$ cat src/rtl/regfile_wb_arbiter.sv
// Round-robin writeback arbiter (ALU vs load unit) feeding one register-file write port, plus a pending-write scoreboard.
// Grants are combinational; the write port is registered one cycle after the transfer. A losing requester waits with valid held.
module regfile_wb_arbiter #(
    parameter int DATA_W = 16,
    parameter int SEL_W  = 3
) (
    input  logic                    I_clk,
    input  logic                    I_rst_n,
    input  logic                    I_en,
    input  logic                    I_aluValid,
    input  logic [SEL_W-1:0]        I_aluSel,
    input  logic [DATA_W-1:0]       I_aluData,
    output logic                    o_aluReady,
    input  logic                    I_memValid,
    input  logic [SEL_W-1:0]        I_memSel,
    input  logic [DATA_W-1:0]       I_memData,
    output logic                    o_memReady,
    input  logic                    I_issueValid,
    input  logic [SEL_W-1:0]        I_issueSel,
    input  logic [SEL_W-1:0]        I_chkSelA,
    input  logic [SEL_W-1:0]        I_chkSelB,
    output logic                    o_hazardA,
    output logic                    o_hazardB,
    output logic                    o_we,
    output logic [SEL_W-1:0]        o_selD,
    output logic [DATA_W-1:0]       o_dataD,
    output logic [(2**SEL_W)-1:0]   o_busy
);

    localparam int NREG = 2**SEL_W;

    typedef enum logic {
        PRI_ALU = 1'b0,
        PRI_MEM = 1'b1
    } pri_e;

    pri_e              pri_q, pri_d;
    logic              alu_gnt, mem_gnt, xfer;
    logic [SEL_W-1:0]  gnt_sel;
    logic [DATA_W-1:0] gnt_data;
    logic              we_q;
    logic [SEL_W-1:0]  sel_q;
    logic [DATA_W-1:0] data_q;
    logic [NREG-1:0]   busy_q, busy_d;

    // A lone requester always wins; on contention the priority pointer decides.
    always_comb begin
        alu_gnt  = I_en & I_aluValid & (~I_memValid | (pri_q == PRI_ALU));
        mem_gnt  = I_en & I_memValid & (~I_aluValid | (pri_q == PRI_MEM));
        xfer     = alu_gnt | mem_gnt;
        gnt_sel  = alu_gnt ? I_aluSel  : I_memSel;
        gnt_data = alu_gnt ? I_aluData : I_memData;
    end

    always_comb begin
        pri_d = pri_q;
        if (alu_gnt) begin
            pri_d = PRI_MEM;
        end else if (mem_gnt) begin
            pri_d = PRI_ALU;
        end
    end

    // Set is applied after clear so a fresh issue to the register being written keeps it pending.
    always_comb begin
        busy_d = busy_q;
        if (xfer) begin
            busy_d[gnt_sel] = 1'b0;
        end
        if (I_en && I_issueValid) begin
            busy_d[I_issueSel] = 1'b1;
        end
    end

    always_ff @(posedge I_clk or negedge I_rst_n) begin
        if (!I_rst_n) begin
            pri_q  <= PRI_ALU;
            busy_q <= '0;
            we_q   <= 1'b0;
            sel_q  <= '0;
            data_q <= '0;
        end else begin
            pri_q  <= pri_d;
            busy_q <= busy_d;
            we_q   <= xfer;
            if (xfer) begin
                sel_q  <= gnt_sel;
                data_q <= gnt_data;
            end
        end
    end

    assign o_aluReady = alu_gnt;
    assign o_memReady = mem_gnt;
    assign o_we       = we_q;
    assign o_selD     = sel_q;
    assign o_dataD    = data_q;
    assign o_busy     = busy_q;

    // The committing write still counts as a hazard until the register file has absorbed it.
    assign o_hazardA = busy_q[I_chkSelA] | (we_q & (sel_q == I_chkSelA));
    assign o_hazardB = busy_q[I_chkSelB] | (we_q & (sel_q == I_chkSelB));

endmodule

$ cat config.mk
export PLATFORM = asap7
export DESIGN_NAME = regfile_wb_arbiter
export DESIGN_NICKNAME = d
export VERILOG_FILES = /design/src/rtl/regfile_wb_arbiter.sv
export SDC_FILE = /design/constraint.sdc
export NUM_CORES = 1
export LEC_CHECK = 0
export BUFFER_PORTS_ARGS = -buffer_cell BUFx4_ASAP7_75t_R
export CAP_MARGIN = 20
export CORE_MARGIN = 2
export CORE_UTILIZATION = 25
export CORNER = BC
export CTS_CLUSTER_DIAMETER = 20
export DETAILED_ROUTE_END_ITERATION = 8
export PLACE_DENSITY = 0.54
export SLEW_MARGIN = 30
export SYNTH_ARGS = -nofsm -noshare
export SYNTH_HDL_FRONTEND = slang
export SYNTH_SLANG_ARGS = --single-unit
$ cat constraint.sdc
# times in ps, capacitances in fF
create_clock -name I_clk -period 261 [get_ports I_clk]
set_input_delay 78.3 -clock I_clk [delete_from_list [all_inputs] [get_ports I_clk]]
set_output_delay 78.3 -clock I_clk [all_outputs]
set_load 0.5 [all_outputs]
## After elaboration in Yosys (flattened, before gate mapping)

Index checks and enable logic that the tools add are counted.

- Reductions and logical operators: 4
- Magnitude comparators: 6
- Mux-type cells: 14
- Bitwise logic cells: 17
- Equal/unequal tests: 2

Operators by type and width:

| operator | count |
|---|---|
| $lt 3x4->1 const B | 4 |
| $mux 16 | 1 |
| $mux 8 | 2 |
| $and 8x8->8 | 1 |
| $not 8->8 | 1 |
| $or 8x8->8 | 1 |
| $and 1x1->1 | 6 |
| $bmux 1 s3 | 2 |
| $demux 1 s3 | 2 |
| $eq 3x3->1 | 2 |
| $ge 3x1->1 const B | 2 |
| $mux 1 | 6 |
| $or 1x1->1 | 5 |
| $logic_and 1x1->1 | 3 |
| $mux 3 | 1 |
| $not 1->1 | 3 |
| $reduce_bool 2->1 | 1 |

- Logic and storage cells: 48
- Output and inout bits: 32
- Bits in registers: 29

## Logic depth before layout (Yosys ltp)

Gate-level depths: netlist (run 1).

- Depth in word-level cells: 13
- Gate-level depth with buffers: 7

## Least setup slack after synthesis (run 1)

Ideal clock, no wire load.

- Kind: input -> output
- From: input port I_chkSelA[0]
- To: output port o_hazardA
- Buffers on the path: 1
- Data arrival time: 166.5 ps
- Data required time: 182.7 ps
- Stages on the path: 5
- Path slack: 16.2 ps
- Cell sequence: BUFx2 > NAND2x1 > OA211x2 > OA21x2 > OR3x1

- Word-level cells in the longest chain between the ends: 3
- Elaborated cells between the ends (all ways): 5
- Classes of those cells: 1 x eq/ne; 2 x mux; 2 x bitwise

Ends and longest elaborated chain:

| what | line | text |
|---|---|---|
| from (decl) | 20 | `input logic [SEL_W-1:0] I_chkSelA,` |
| $bmux 1 s3 / $eq 3x3->1 (equally long branches) | 101 | `assign o_hazardA = busy_q[I_chkSelA] \| (we_q & (sel_q == I_chkSelA));` |
| $mux 1 (implied by the code) / $and 1x1->1 (equally long branches) | 101 |  |
| $or 1x1->1 (*) | 101 |  |
| to (decl) | 22 | `output logic o_hazardA,` |

Every way passes the cells marked *; elsewhere a longest branch is shown, timed or not. The select of a mux whose other input is x is not followed.

## Worst setup path after layout (run 1)

- From: input port I_chkSelB[2]
- To: output port o_hazardB

- Word-level cells in the longest chain between the ends: 3
- Elaborated cells between the ends (all ways): 5
- Classes of those cells: 1 x eq/ne; 2 x mux; 2 x bitwise

Ends and longest elaborated chain:

| what | line | text |
|---|---|---|
| from (decl) | 21 | `input logic [SEL_W-1:0] I_chkSelB,` |
| $bmux 1 s3 / $eq 3x3->1 (equally long branches) | 102 | `assign o_hazardB = busy_q[I_chkSelB] \| (we_q & (sel_q == I_chkSelB));` |
| $mux 1 (implied by the code) / $and 1x1->1 (equally long branches) | 102 |  |
| $or 1x1->1 (*) | 102 |  |
| to (decl) | 23 | `output logic o_hazardB,` |

Marks and branches as above.

==> run summary, run 1 <==
clk_skew: 3.59 ps
overall power: 0.565 mW
Max VDD drop: 3.47 mV
top-area cell type share of the netlist area: 41.9%
die width: 14.2 um
number of max-cap violations: 0
CP required: 183 ps
number of H-tree levels: 2
total grt overflow: 0
sequential area share after synthesis: 41.9%
max incr delay on CP: 26 ps
routed length on M2: 259 um
Finished Cell Area: 38.3 sq um
Seq pwr share: 38.2%
P_leak: 19.9 nW
Internal: 0.392 mW
Mapped Cells: 187
DIE AREA: 203 sq um
slowest CP cell: OA211x2
row cnt: 37
DRT Pass-1 Iters: 4
core region area: 101 sq um
Hold WC Path Type: in -> async
Power Density: 14700 mW/mm^2
clk slew on worst S/H paths: 22 ps
hold_buf cts: 0
RSZ-0062 raised after global routing: yes
Combinational Power Share: 42.4%
critical path cell sequence: BUFx4, INVx2, OA211x2, OA21x2, OR3x1, BUFx4
post-synthesis register bit count: 29
Reg-to-Reg Start: pri_q$_DFFE_PN0P_
Cell variety after synth: 28
Final GP Congestion: 0.534
Crit. End Element: output pin
critical path class: in -> out
Final Setup Violations: 0
Commonest cells post-synth: 42 x INVx1, 29 x DFFASRHQNx1, 16 x OA222x2
TritonCTS clock tree: done
M3 WL: 330 um
global-route wire length before repair: 1110 um
top_reg_cell synth: DFFASRHQNx1
WP buf/inv: 3
CTS Buf Count: 5
arrival time at the worst endpoint: 182 ps
most frequent CP cell: BUFx4
top post-synthesis cells by area: DFFASRHQNx1 42%, OA222x2 11%, INVx1 7.0%
Peak Freq: 3.85 GHz
area grow syn2layout: 46.1%
dpl cell area: 37.3 sq um
R2R depth: 5
async set-reset flop share out of synthesis: 100%
largest delay contributor family on the critical path: compound AO/OA/AOI/OAI gates
switch share: 30.7%
mapped cell area: 26.2 sq um
drt wl/cell: 2.03 um
min Tclk post-route: 260 ps
vias: 2183
GRT Util Overall: 4.42%
Skew-Pair Late Insertion Delay: 37 ps
clock network fraction of design power: 19.4%
Vias/cell: 5.81
R2R Setup Slk: 70 ps
Core Util, Final: 37.8%
Worst setup SP type: input pin
IO Port Bufs: 84
vias in the first global route: 1974
measured slew at the worst slew-check pin: 55.6 ps
fraction of layout cells with a size suffix above 1: 51.0%
Initial DRC Count: 66
Post-DP HPWL: 635 um
ANT cells: 0
worst-path maximum fanout: 4
Max-Slew Margin vs Limit: 82.6%
Final Non-Filler Cells: 376
Ys Warns: 1
Max Transition Viols Final: 0
Post-layout nets: 354
final worst-path cycle share: 99.6%
placed cell count: 365
DRC errors left: 0
M4 WL: 73 um
Detailed Route WL: 763 um
leading area contributor after synthesis: DFFASRHQNx1
CTS Buffer Depth: 2
height of the die: 14.2 um
post-route ant nets: 0
# IOs: 85
CTS Sinks: 29
largest net degree at the start of global routing: 30
Initial Util: 25.9%
synthesized area per cell: 0.140 sq um
reg2reg end: o_selD[1]$_DFFE_PN0P_
Root Buffer: BUFx2
status: finished, final reports clean
endpoints failing hold: 0
switching power: 0.173 mW
most common cell in the netlist: INVx1
[metrics by stage]
step	setup TNS [ps]	setup WS [ps]	hold WS, ps
2_1_floorplan	0	16.2	42.1
3_3_place_gp	-8.16	-4.17	46.5
3_5_place_dp	-9.31	-5.19	46.1
4_1_cts	0	0.592	48.1
5_1_grt	-1.45	-1.45	45.5
6_report	0	1.12	47.1
[flip-flops by register name (all words and copies together) (netlist names)]
register	count
o_busy	8
o_dataD	16
o_selD	3
o_we	1
pri_q	1
[worst register-to-register path: stages, from the launching register on]
cell and delay (ps):
DFFASRHQNx1 65, OAI21x1 28, BUFx3 33, NAND2x1 12, OA211x2 29, AOI21x1 10
[how the worst max path moves through the flow]
| stage | startpoint | end | slack [ps] | cells past startpoint |
|---|---|---|---|---|
| final | I_chkSelB[2] | o_hazardB | 1 | 6 |
| after global routing | I_chkSelB[2] | o_hazardB | -1 | 6 |
| after CTS | I_chkSelB[2] | o_hazardB | 0.6 | 6 |
| after detailed placement | I_chkSelB[0] | o_hazardB | -5 | 6 |
| after global placement | I_chkSelA[0] | o_hazardA | -4 | 6 |
| after floorplan | I_chkSelA[0] | o_hazardA | 16 | 5 |
[kinds of logic after synthesis]
family | Yosys count | synth area share (%)
compound gates | 59 | 29.1
buf+inv | 55 | 11.8
simple gates | 37 | 13.3
flops | 29 | 41.9
xor+xnor | 6 | 3.67
other cells | 1 | 0.167
[cell usage in the layout, fill, tap and decap left out, types with 3 or more instances in the layout]
cell type	instances
AO21x1	6
OAI21x1	6
INVx2	4
AOI21x1	5
BUFx3	5
DFFASRHQNx1	29
OA222x2	16
AND3x1	6
XOR2x2	6
AND2x2	4
BUFx2	6
OA211x2	15
NOR2x1	4
TIEHIx1	29
OA21x2	6
NAND2x1	14
BUFx4	81
INVx1	40
BUFx4f	3
[power groups by stage]
stage                     clock, mW  sequential, mW  combinational [mW]
after floorplan                   0           0.216               0.130
after global placement            0           0.223               0.232
after detailed placement          0           0.223               0.233
after CTS                     0.113           0.217               0.237
after global routing          0.118           0.218               0.253
final                         0.110           0.216               0.240
[layout make-up]
class / instances / area (sq um)
Fill cell: 517 / 63.1
Multi-Input combinational cell: 102 / 12.1
Sequential cell: 29 / 11.0
Timing Repair Buffer: 89 / 9.05
Tap cell: 74 / 2.16
Inverter: 45 / 2.07
Tie cell: 29 / 1.27
Clock buffer: 7 / 0.612
Clock inverter: 1 / 0.0729
[what timing repair did]
action,4_1_cts,5_1_grt
setup endpoints to repair,2,2
gates cloned,0,0
setup buffers,1,2
gates resized for setup,4,1
[layer usage]
metal / vias up / track usage, % / part of all wire, %
M6: 0 / 0 / 0
M3: 130 / 7.96 / 43
M4: 81 / 1.98 / 9.6
M5: 0 / 3.08 / 13
M7: - / 0 / 0
M1: 847 / - / -
M2: 1125 / 8.93 / 34
(Power assumes the default switching activity.)
==> run 2, diff against run 1 <==
ABC_CLOCK_PERIOD_IN_PS = 261   (was default)
SETUP_SLACK_MARGIN = 30.0   (was default)
==> run 2 against run 1 <==
Sequential power is essentially flat. Via count grew 2.1%. Combinational power grew 5%. Global-route usage grew 0.16 points. Routed wire length grew 2.0%. Critical path depth is the same. Critical path type unchanged. Count of clock-buffer cells in the layout is the same. Cell count grew 0.80%. Core utilization grew 0.60 points. Worst setup slack gained 2.3 ps.
==> run summary, run 2 (synthesized netlist as in run 1, its figures left out) <==
R2R Setup Slk: 80 ps (was 70 ps)
fraction of layout cells with a size suffix above 1: 52.8% (was 51.0%)
vias in the first global route: 2100 (was 1974)
# IOs: 85 (unchanged)
IO Port Bufs: 84 (unchanged)
number of max-cap violations: 0 (unchanged)
Final Non-Filler Cells: 379 (was 376)
reg2reg end: o_busy[3]$_DFF_PN0_ (was o_selD[1]$_DFFE_PN0P_)
Worst setup SP type: input pin (unchanged)
row cnt: 37 (unchanged)
WP buf/inv: 3 (unchanged)
drt wl/cell: 2.05 um (was 2.03 um)
endpoints failing hold: 0 (unchanged)
CTS Buffer Depth: 2 (unchanged)
CTS Sinks: 29 (unchanged)
switch share: 30.7% (about the same)
clk slew on worst S/H paths: 21 ps (was 22 ps)
max incr delay on CP: 26 ps (about the same)
DIE AREA: 203 sq um (unchanged)
commonest non-fill, non-tap cell in the layout: BUFx4 (unchanged)
GRT M2 Usage: 9.62% (was 8.93%)
Power Density: 14800 mW/mm^2 (was 14700 mW/mm^2)
global-route wire length before repair: 1160 um (was 1110 um)
P_leak: 20.5 nW (was 19.9 nW)
M4 usage: 1.72% (was 1.98%)
Seq pwr share: 37.2% (was 38.2%)
area grow syn2layout: 48.5% (was 46.1%)
height of the die: 14.2 um (unchanged)
ANT cells: 0 (unchanged)
measured slew at the worst slew-check pin: 67.5 ps (was 55.6 ps)
clk_skew: 2.86 ps (was 3.59 ps)
largest delay contributor family on the critical path: compound AO/OA/AOI/OAI gates (unchanged)
core region area: 101 sq um (unchanged)
setup ws final: 3.40 ps (was 1.12 ps)
Reg-to-Reg Start: pri_q$_DFFE_PN0P_ (unchanged)
Final Setup Violations: 0 (unchanged)
GRT Util Overall: 4.59% (was 4.42%)
CTS Buf Count: 5 (unchanged)
busiest grt layer: M2 (unchanged)
Final GP Congestion: 0.533 (was 0.534)
total grt overflow: 0 (unchanged)
switching power: 0.177 mW (was 0.173 mW)
arrival time at the worst endpoint: 179 ps (was 182 ps)
CP required: 183 ps (about the same)
critical path cell sequence: BUFx4, INVx2, OA211x2, OA21x2, OR3x1, BUFx4f (was BUFx4, INVx2, OA211x2, OA21x2, OR3x1, BUFx4)
Internal: 0.398 mW (was 0.392 mW)
largest net degree at the start of global routing: 30 (unchanged)
Post-layout nets: 357 (was 354)
dpl cell area: 37.4 sq um (was 37.3 sq um)
commonest cells after routing, fill and taps aside: 77 x BUFx4, 40 x INVx1, 29 x DFFASRHQNx1, 29 x TIEHIx1, 16 x OA222x2 (was 81 x BUFx4, 40 x INVx1, 29 x DFFASRHQNx1, 29 x TIEHIx1, 16 x OA222x2)
critical path class: in -> out (unchanged)
number of flip-flops in the largest register: 16 (unchanged)
die width: 14.2 um (unchanged)
R2R depth: 5 (unchanged)
TritonCTS clock tree: done (unchanged)
worst-path maximum fanout: 4 (unchanged)
status: finished, final reports clean (unchanged)
Detailed Route WL: 778 um (was 763 um)
Finished Cell Area: 38.9 sq um (was 38.3 sq um)
Peak Freq: 3.88 GHz (was 3.85 GHz)
min Tclk post-route: 258 ps (was 260 ps)
hold_buf cts: 0 (unchanged)
Max Transition Viols Final: 0 (unchanged)
Initial DRC Count: 68 (was 66)
dpl ws: -5.36 ps (was -5.19 ps)
Initial Util: 25.9% (unchanged)
placed cell count: 365 (unchanged)
Vias/cell: 5.88 (was 5.81)
Root Buffer: BUFx2 (unchanged)
Max-Slew Margin vs Limit: 78.9% (was 82.6%)
fill cell count: 535 (was 517)
overall power: 0.575 mW (was 0.565 mW)
Crit. End Element: output pin (unchanged)
Hold WC Path Type: in -> async (unchanged)
M3 GRT Util: 7.98% (was 7.96%)
slowest CP cell: OA211x2 (unchanged)
vias: 2228 (was 2183)
Max VDD drop: 2.92 mV (was 3.47 mV)
Skew-Pair Late Insertion Delay: 37 ps (about the same)
clock network fraction of design power: 19.0% (was 19.4%)
Combinational Power Share: 43.8% (was 42.4%)
final worst-path cycle share: 98.7% (was 99.6%)
DRC errors left: 0 (unchanged)
Core Util, Final: 38.4% (was 37.8%)
number of H-tree levels: 2 (unchanged)
Post-DP HPWL: 640 um (was 635 um)
post-route ant nets: 0 (unchanged)
RSZ-0062 raised after global routing: yes (unchanged)
DRT Pass-1 Iters: 3 (was 4)
## run 2: cell count changes in the layout (fill, tap and decap cells not counted), sizes merged
cell,delta
BUF,+3
## run 2: cell type report
type	count	area [sq um]	area share [%]
well taps	74	2.16	5.54
repair buffers	92	9.46	24.3
clock inverters	1	0.0729	0.187
clock buffers	7	0.612	1.57
flip-flops and latches	29	11.0	28.2
inverters	45	2.08	5.35
tie cells	29	1.27	3.26
multi-input cells	102	12.3	31.6
## run 2: worst max path at each step
stage | to | cells past startpoint | slack [ps] | from
floorplan | o_hazardA | 5 | 28 | I_chkSelA[0]
CTS | o_hazardB | 6 | 2 | o_busy[5]$_DFF_PN0_
finish | o_hazardB | 6 | 3 | I_chkSelB[2]
global route | o_hazardB | 6 | -1 | o_busy[5]$_DFF_PN0_
global placement | o_hazardB | 6 | -4 | I_chkSelB[0]
detailed placement | o_hazardB | 6 | -5 | I_chkSelB[0]
## run 2: timing repair
item | in CTS | in global routing
endpoints found under the setup margin | 4 | 3
setup buffers | 6 | 0
pin swaps | 6 | 4
gates cloned | 0 | 0
resized for setup | 9 | 3
## run 2: power by group through the flow
| stage | clock, mW | combinational (mW) | sequential [mW] |
|---|---|---|---|
| after floorplan | 0 | 0.135 | 0.218 |
| after global placement | 0 | 0.234 | 0.225 |
| after detailed placement | 0 | 0.234 | 0.225 |
| after CTS | 0.113 | 0.255 | 0.215 |
| after global routing | 0.117 | 0.266 | 0.217 |
| final | 0.110 | 0.252 | 0.214 |
## run 2: per-layer routing
| layer | up-vias | routed length [um] |
|---|---|---|
| M5 | 0 | 109 |
| M3 | 154 | 329 |
| M2 | 1138 | 269 |
| M1 | 853 | - |
| M7 | - | 0 |
| M6 | 0 | 0 |
| M4 | 83 | 70 |
## run 2: through the flow
stage / setup TNS [ps] / hold slack, ps
floorplan: 0 / 43.9
global route: -1.58 / 44.4
global placement: -7.80 / 47.2
detailed placement: -10.3 / 47.8
CTS: 0 / 48.1
finish: 0 / 45.6
==> run 3, diff against run 2 <==
REMOVE_ABC_BUFFERS = 1   (was default)
==> run 3 against run 2 <==
Worst setup slack improved by 4.1 ps. Hold slack improved by 1.4 ps. Highest routed layer unchanged. Total power barely moved. Die area did not move. Clock skew rose by 0.49 ps. Cell area fell by 0.26%. Critical path depth did not move. Critical path type unchanged.
==> run summary, run 3 (synthesized netlist as in run 1, its figures left out) <==
status: finished, final reports clean (unchanged)
# IOs: 85 (unchanged)
DRC errors left: 0 (unchanged)
hold_buf cts: 0 (unchanged)
dpl cell area: 37.3 sq um (was 37.4 sq um)
overall power: 0.575 mW (about the same)
Max Transition Viols Final: 0 (unchanged)
Reg-to-Reg Start: pri_q$_DFFE_PN0P_ (unchanged)
post-route ant nets: 0 (unchanged)
core region area: 101 sq um (unchanged)
endpoints failing hold: 0 (unchanged)
IO Port Bufs: 84 (unchanged)
largest net degree at the start of global routing: 30 (unchanged)
DIE AREA: 203 sq um (unchanged)
Initial DRC Count: 54 (was 68)
number of max-cap violations: 0 (unchanged)
Detailed Route WL: 754 um (was 778 um)
Reg area: 11.0 sq um (unchanged)
arrival time at the worst endpoint: 175 ps (was 179 ps)
footprint of the multi-input gates: 12.2 sq um (was 12.3 sq um)
R2R depth: 5 (unchanged)
Max-Slew Margin vs Limit: 80.8% (was 78.9%)
Skew-Pair Late Insertion Delay: 36 ps (was 37 ps)
TritonCTS clock tree: done (unchanged)
WP buf/inv: 2 (was 3)
Power Density: 14800 mW/mm^2 (about the same)
measured slew at the worst slew-check pin: 61.4 ps (was 67.5 ps)
commonest cells after routing, fill and taps aside: 75 x BUFx4, 40 x INVx1, 29 x DFFASRHQNx1, 29 x TIEHIx1, 16 x OA222x2 (was 77 x BUFx4, 40 x INVx1, 29 x DFFASRHQNx1, 29 x TIEHIx1, 16 x OA222x2)
reg2reg end: o_busy[3]$_DFF_PN0_ (unchanged)
Post-layout nets: 357 (unchanged)
fill cell count: 527 (was 535)
global-route wire length before repair: 1150 um (was 1160 um)
clk slew on worst S/H paths: 22 ps (was 21 ps)
WHS: 46.9 ps (was 45.6 ps)
CTS Buffer Depth: 2 (unchanged)
Core Util, Final: 38.3% (was 38.4%)
Final GP Congestion: 0.555 (was 0.533)
critical path cell sequence: BUFx6f, NAND2x1, OA211x2, OA21x2, OR3x1, BUFx4f (was BUFx4, INVx2, OA211x2, OA21x2, OR3x1, BUFx4f)
largest delay contributor family on the critical path: compound AO/OA/AOI/OAI gates (unchanged)
DRT Pass-1 Iters: 4 (was 3)
fraction of layout cells with a size suffix above 1: 51.6% (was 52.8%)
Max VDD drop: 2.55 mV (was 2.92 mV)
RSZ-0062 raised after global routing: yes (unchanged)
vias: 2208 (was 2228)
Peak Freq: 3.94 GHz (was 3.88 GHz)
Crit. End Element: output pin (unchanged)
slowest CP cell: OA211x2 (unchanged)
area grow syn2layout: 48.1% (was 48.5%)
P_leak: 20.4 nW (was 20.5 nW)
max incr delay on CP: 27 ps (was 26 ps)
vias in the first global route: 2160 (was 2100)
row cnt: 37 (unchanged)
number of H-tree levels: 2 (unchanged)
height of the die: 14.2 um (unchanged)
setup_tns: 0 ps (unchanged)
clk_skew: 3.35 ps (was 2.86 ps)
R2R Setup Slk: 80 ps (about the same)
Hold WC Path Type: in -> async (unchanged)
CP required: 183 ps (about the same)
Initial Util: 25.9% (unchanged)
Root Buffer: BUFx2 (unchanged)
Post-DP HPWL: 631 um (was 640 um)
GRT Util Overall: 4.58% (was 4.59%)
min Tclk post-route: 254 ps (was 258 ps)
CTS Sinks: 29 (unchanged)
ANT cells: 0 (unchanged)
CTS Buf Count: 5 (unchanged)
drt wl/cell: 1.99 um (was 2.05 um)
final worst-path cycle share: 97.1% (was 98.7%)
Vias/cell: 5.84 (was 5.88)
critical path class: in -> out (unchanged)
Finished Cell Area: 38.8 sq um (was 38.9 sq um)
die width: 14.2 um (unchanged)
commonest non-fill, non-tap cell in the layout: BUFx4 (unchanged)
Worst setup SP type: input pin (unchanged)
worst-path maximum fanout: 9 (was 4)
total grt overflow: 0 (unchanged)
Final Setup Violations: 0 (unchanged)
number of flip-flops in the largest register: 16 (unchanged)
## run 3: cell types whose count changed in the layout (fill, tap and decap cells not counted), sizes merged
cell	before	now
BUF	99	98
## run 3: layout make-up
cell class | count | share of cell area [%]
sequential | 29 | 28.3
tie | 29 | 3.27
clock inverter | 1 | 0.188
tap | 74 | 5.56
clock buffer | 6 | 1.54
multi-input combinational | 102 | 31.3
timing repair buffer | 92 | 24.4
inverter | 45 | 5.41
## run 3: power breakdown
group	switching (mW)	internal, mW	leakage, nW
Sequential	0.0241	0.191	3.51
Clock	0.0588	0.0535	0.495
Combinational	0.0902	0.157	16.4
Total	0.173	0.402	20.4
## run 3: worst reg2reg max path, stage by stage (launching register included)
cell and delay [ps]:
DFFASRHQNx1 54, BUFx3 22, OA21x2 17, AO32x1 31, OA211x2 35, OAI21x1 9
## run 3: layer usage
layer  track usage, %  part of all wire, %  vias to the layer above  routed length [um]
M5               3.86                   13                        0                  98
M6                  0                    0                        0                   0
M1                  -                    -                      852                   -
M7                  0                    0                        -                   0
M2               8.64                   34                     1159                 259
M3               8.07                   42                      128                 319
M4               2.27                   10                       69                  76
## run 3: how the worst max path moves through the flow
stage                        start  slack [ps]  cells past startpoint         end
3_3_place_gp          I_chkSelA[0]          -4                      6   o_hazardA
2_1_floorplan                 I_en          37                      3  o_aluReady
6_report              I_chkSelA[0]           7                      6   o_hazardA
4_1_cts        o_busy[5]$_DFF_PN0_           6                      5   o_hazardA
3_5_place_dp          I_chkSelA[0]          -4                      6   o_hazardA
5_1_grt        o_busy[5]$_DFF_PN0_        -0.3                      5   o_hazardA
## run 3: stage by stage
step / instances / setup slack [ps]
finish: 378 / 7.49
floorplan: 205 / 36.5
detailed placement: 365 / -4.48
global route: 378 / -0.301
global placement: 365 / -3.82
CTS: 378 / 6.02
## run 3: timing repair
action | 4_1_cts | 5_1_grt
endpoints found under the setup margin | 4 | 3
hold endpoints to repair | 0 | 0
resized for setup | 13 | 4
pin swaps | 8 | 1
cloned | 0 | 0
setup buffers | 6 | 0
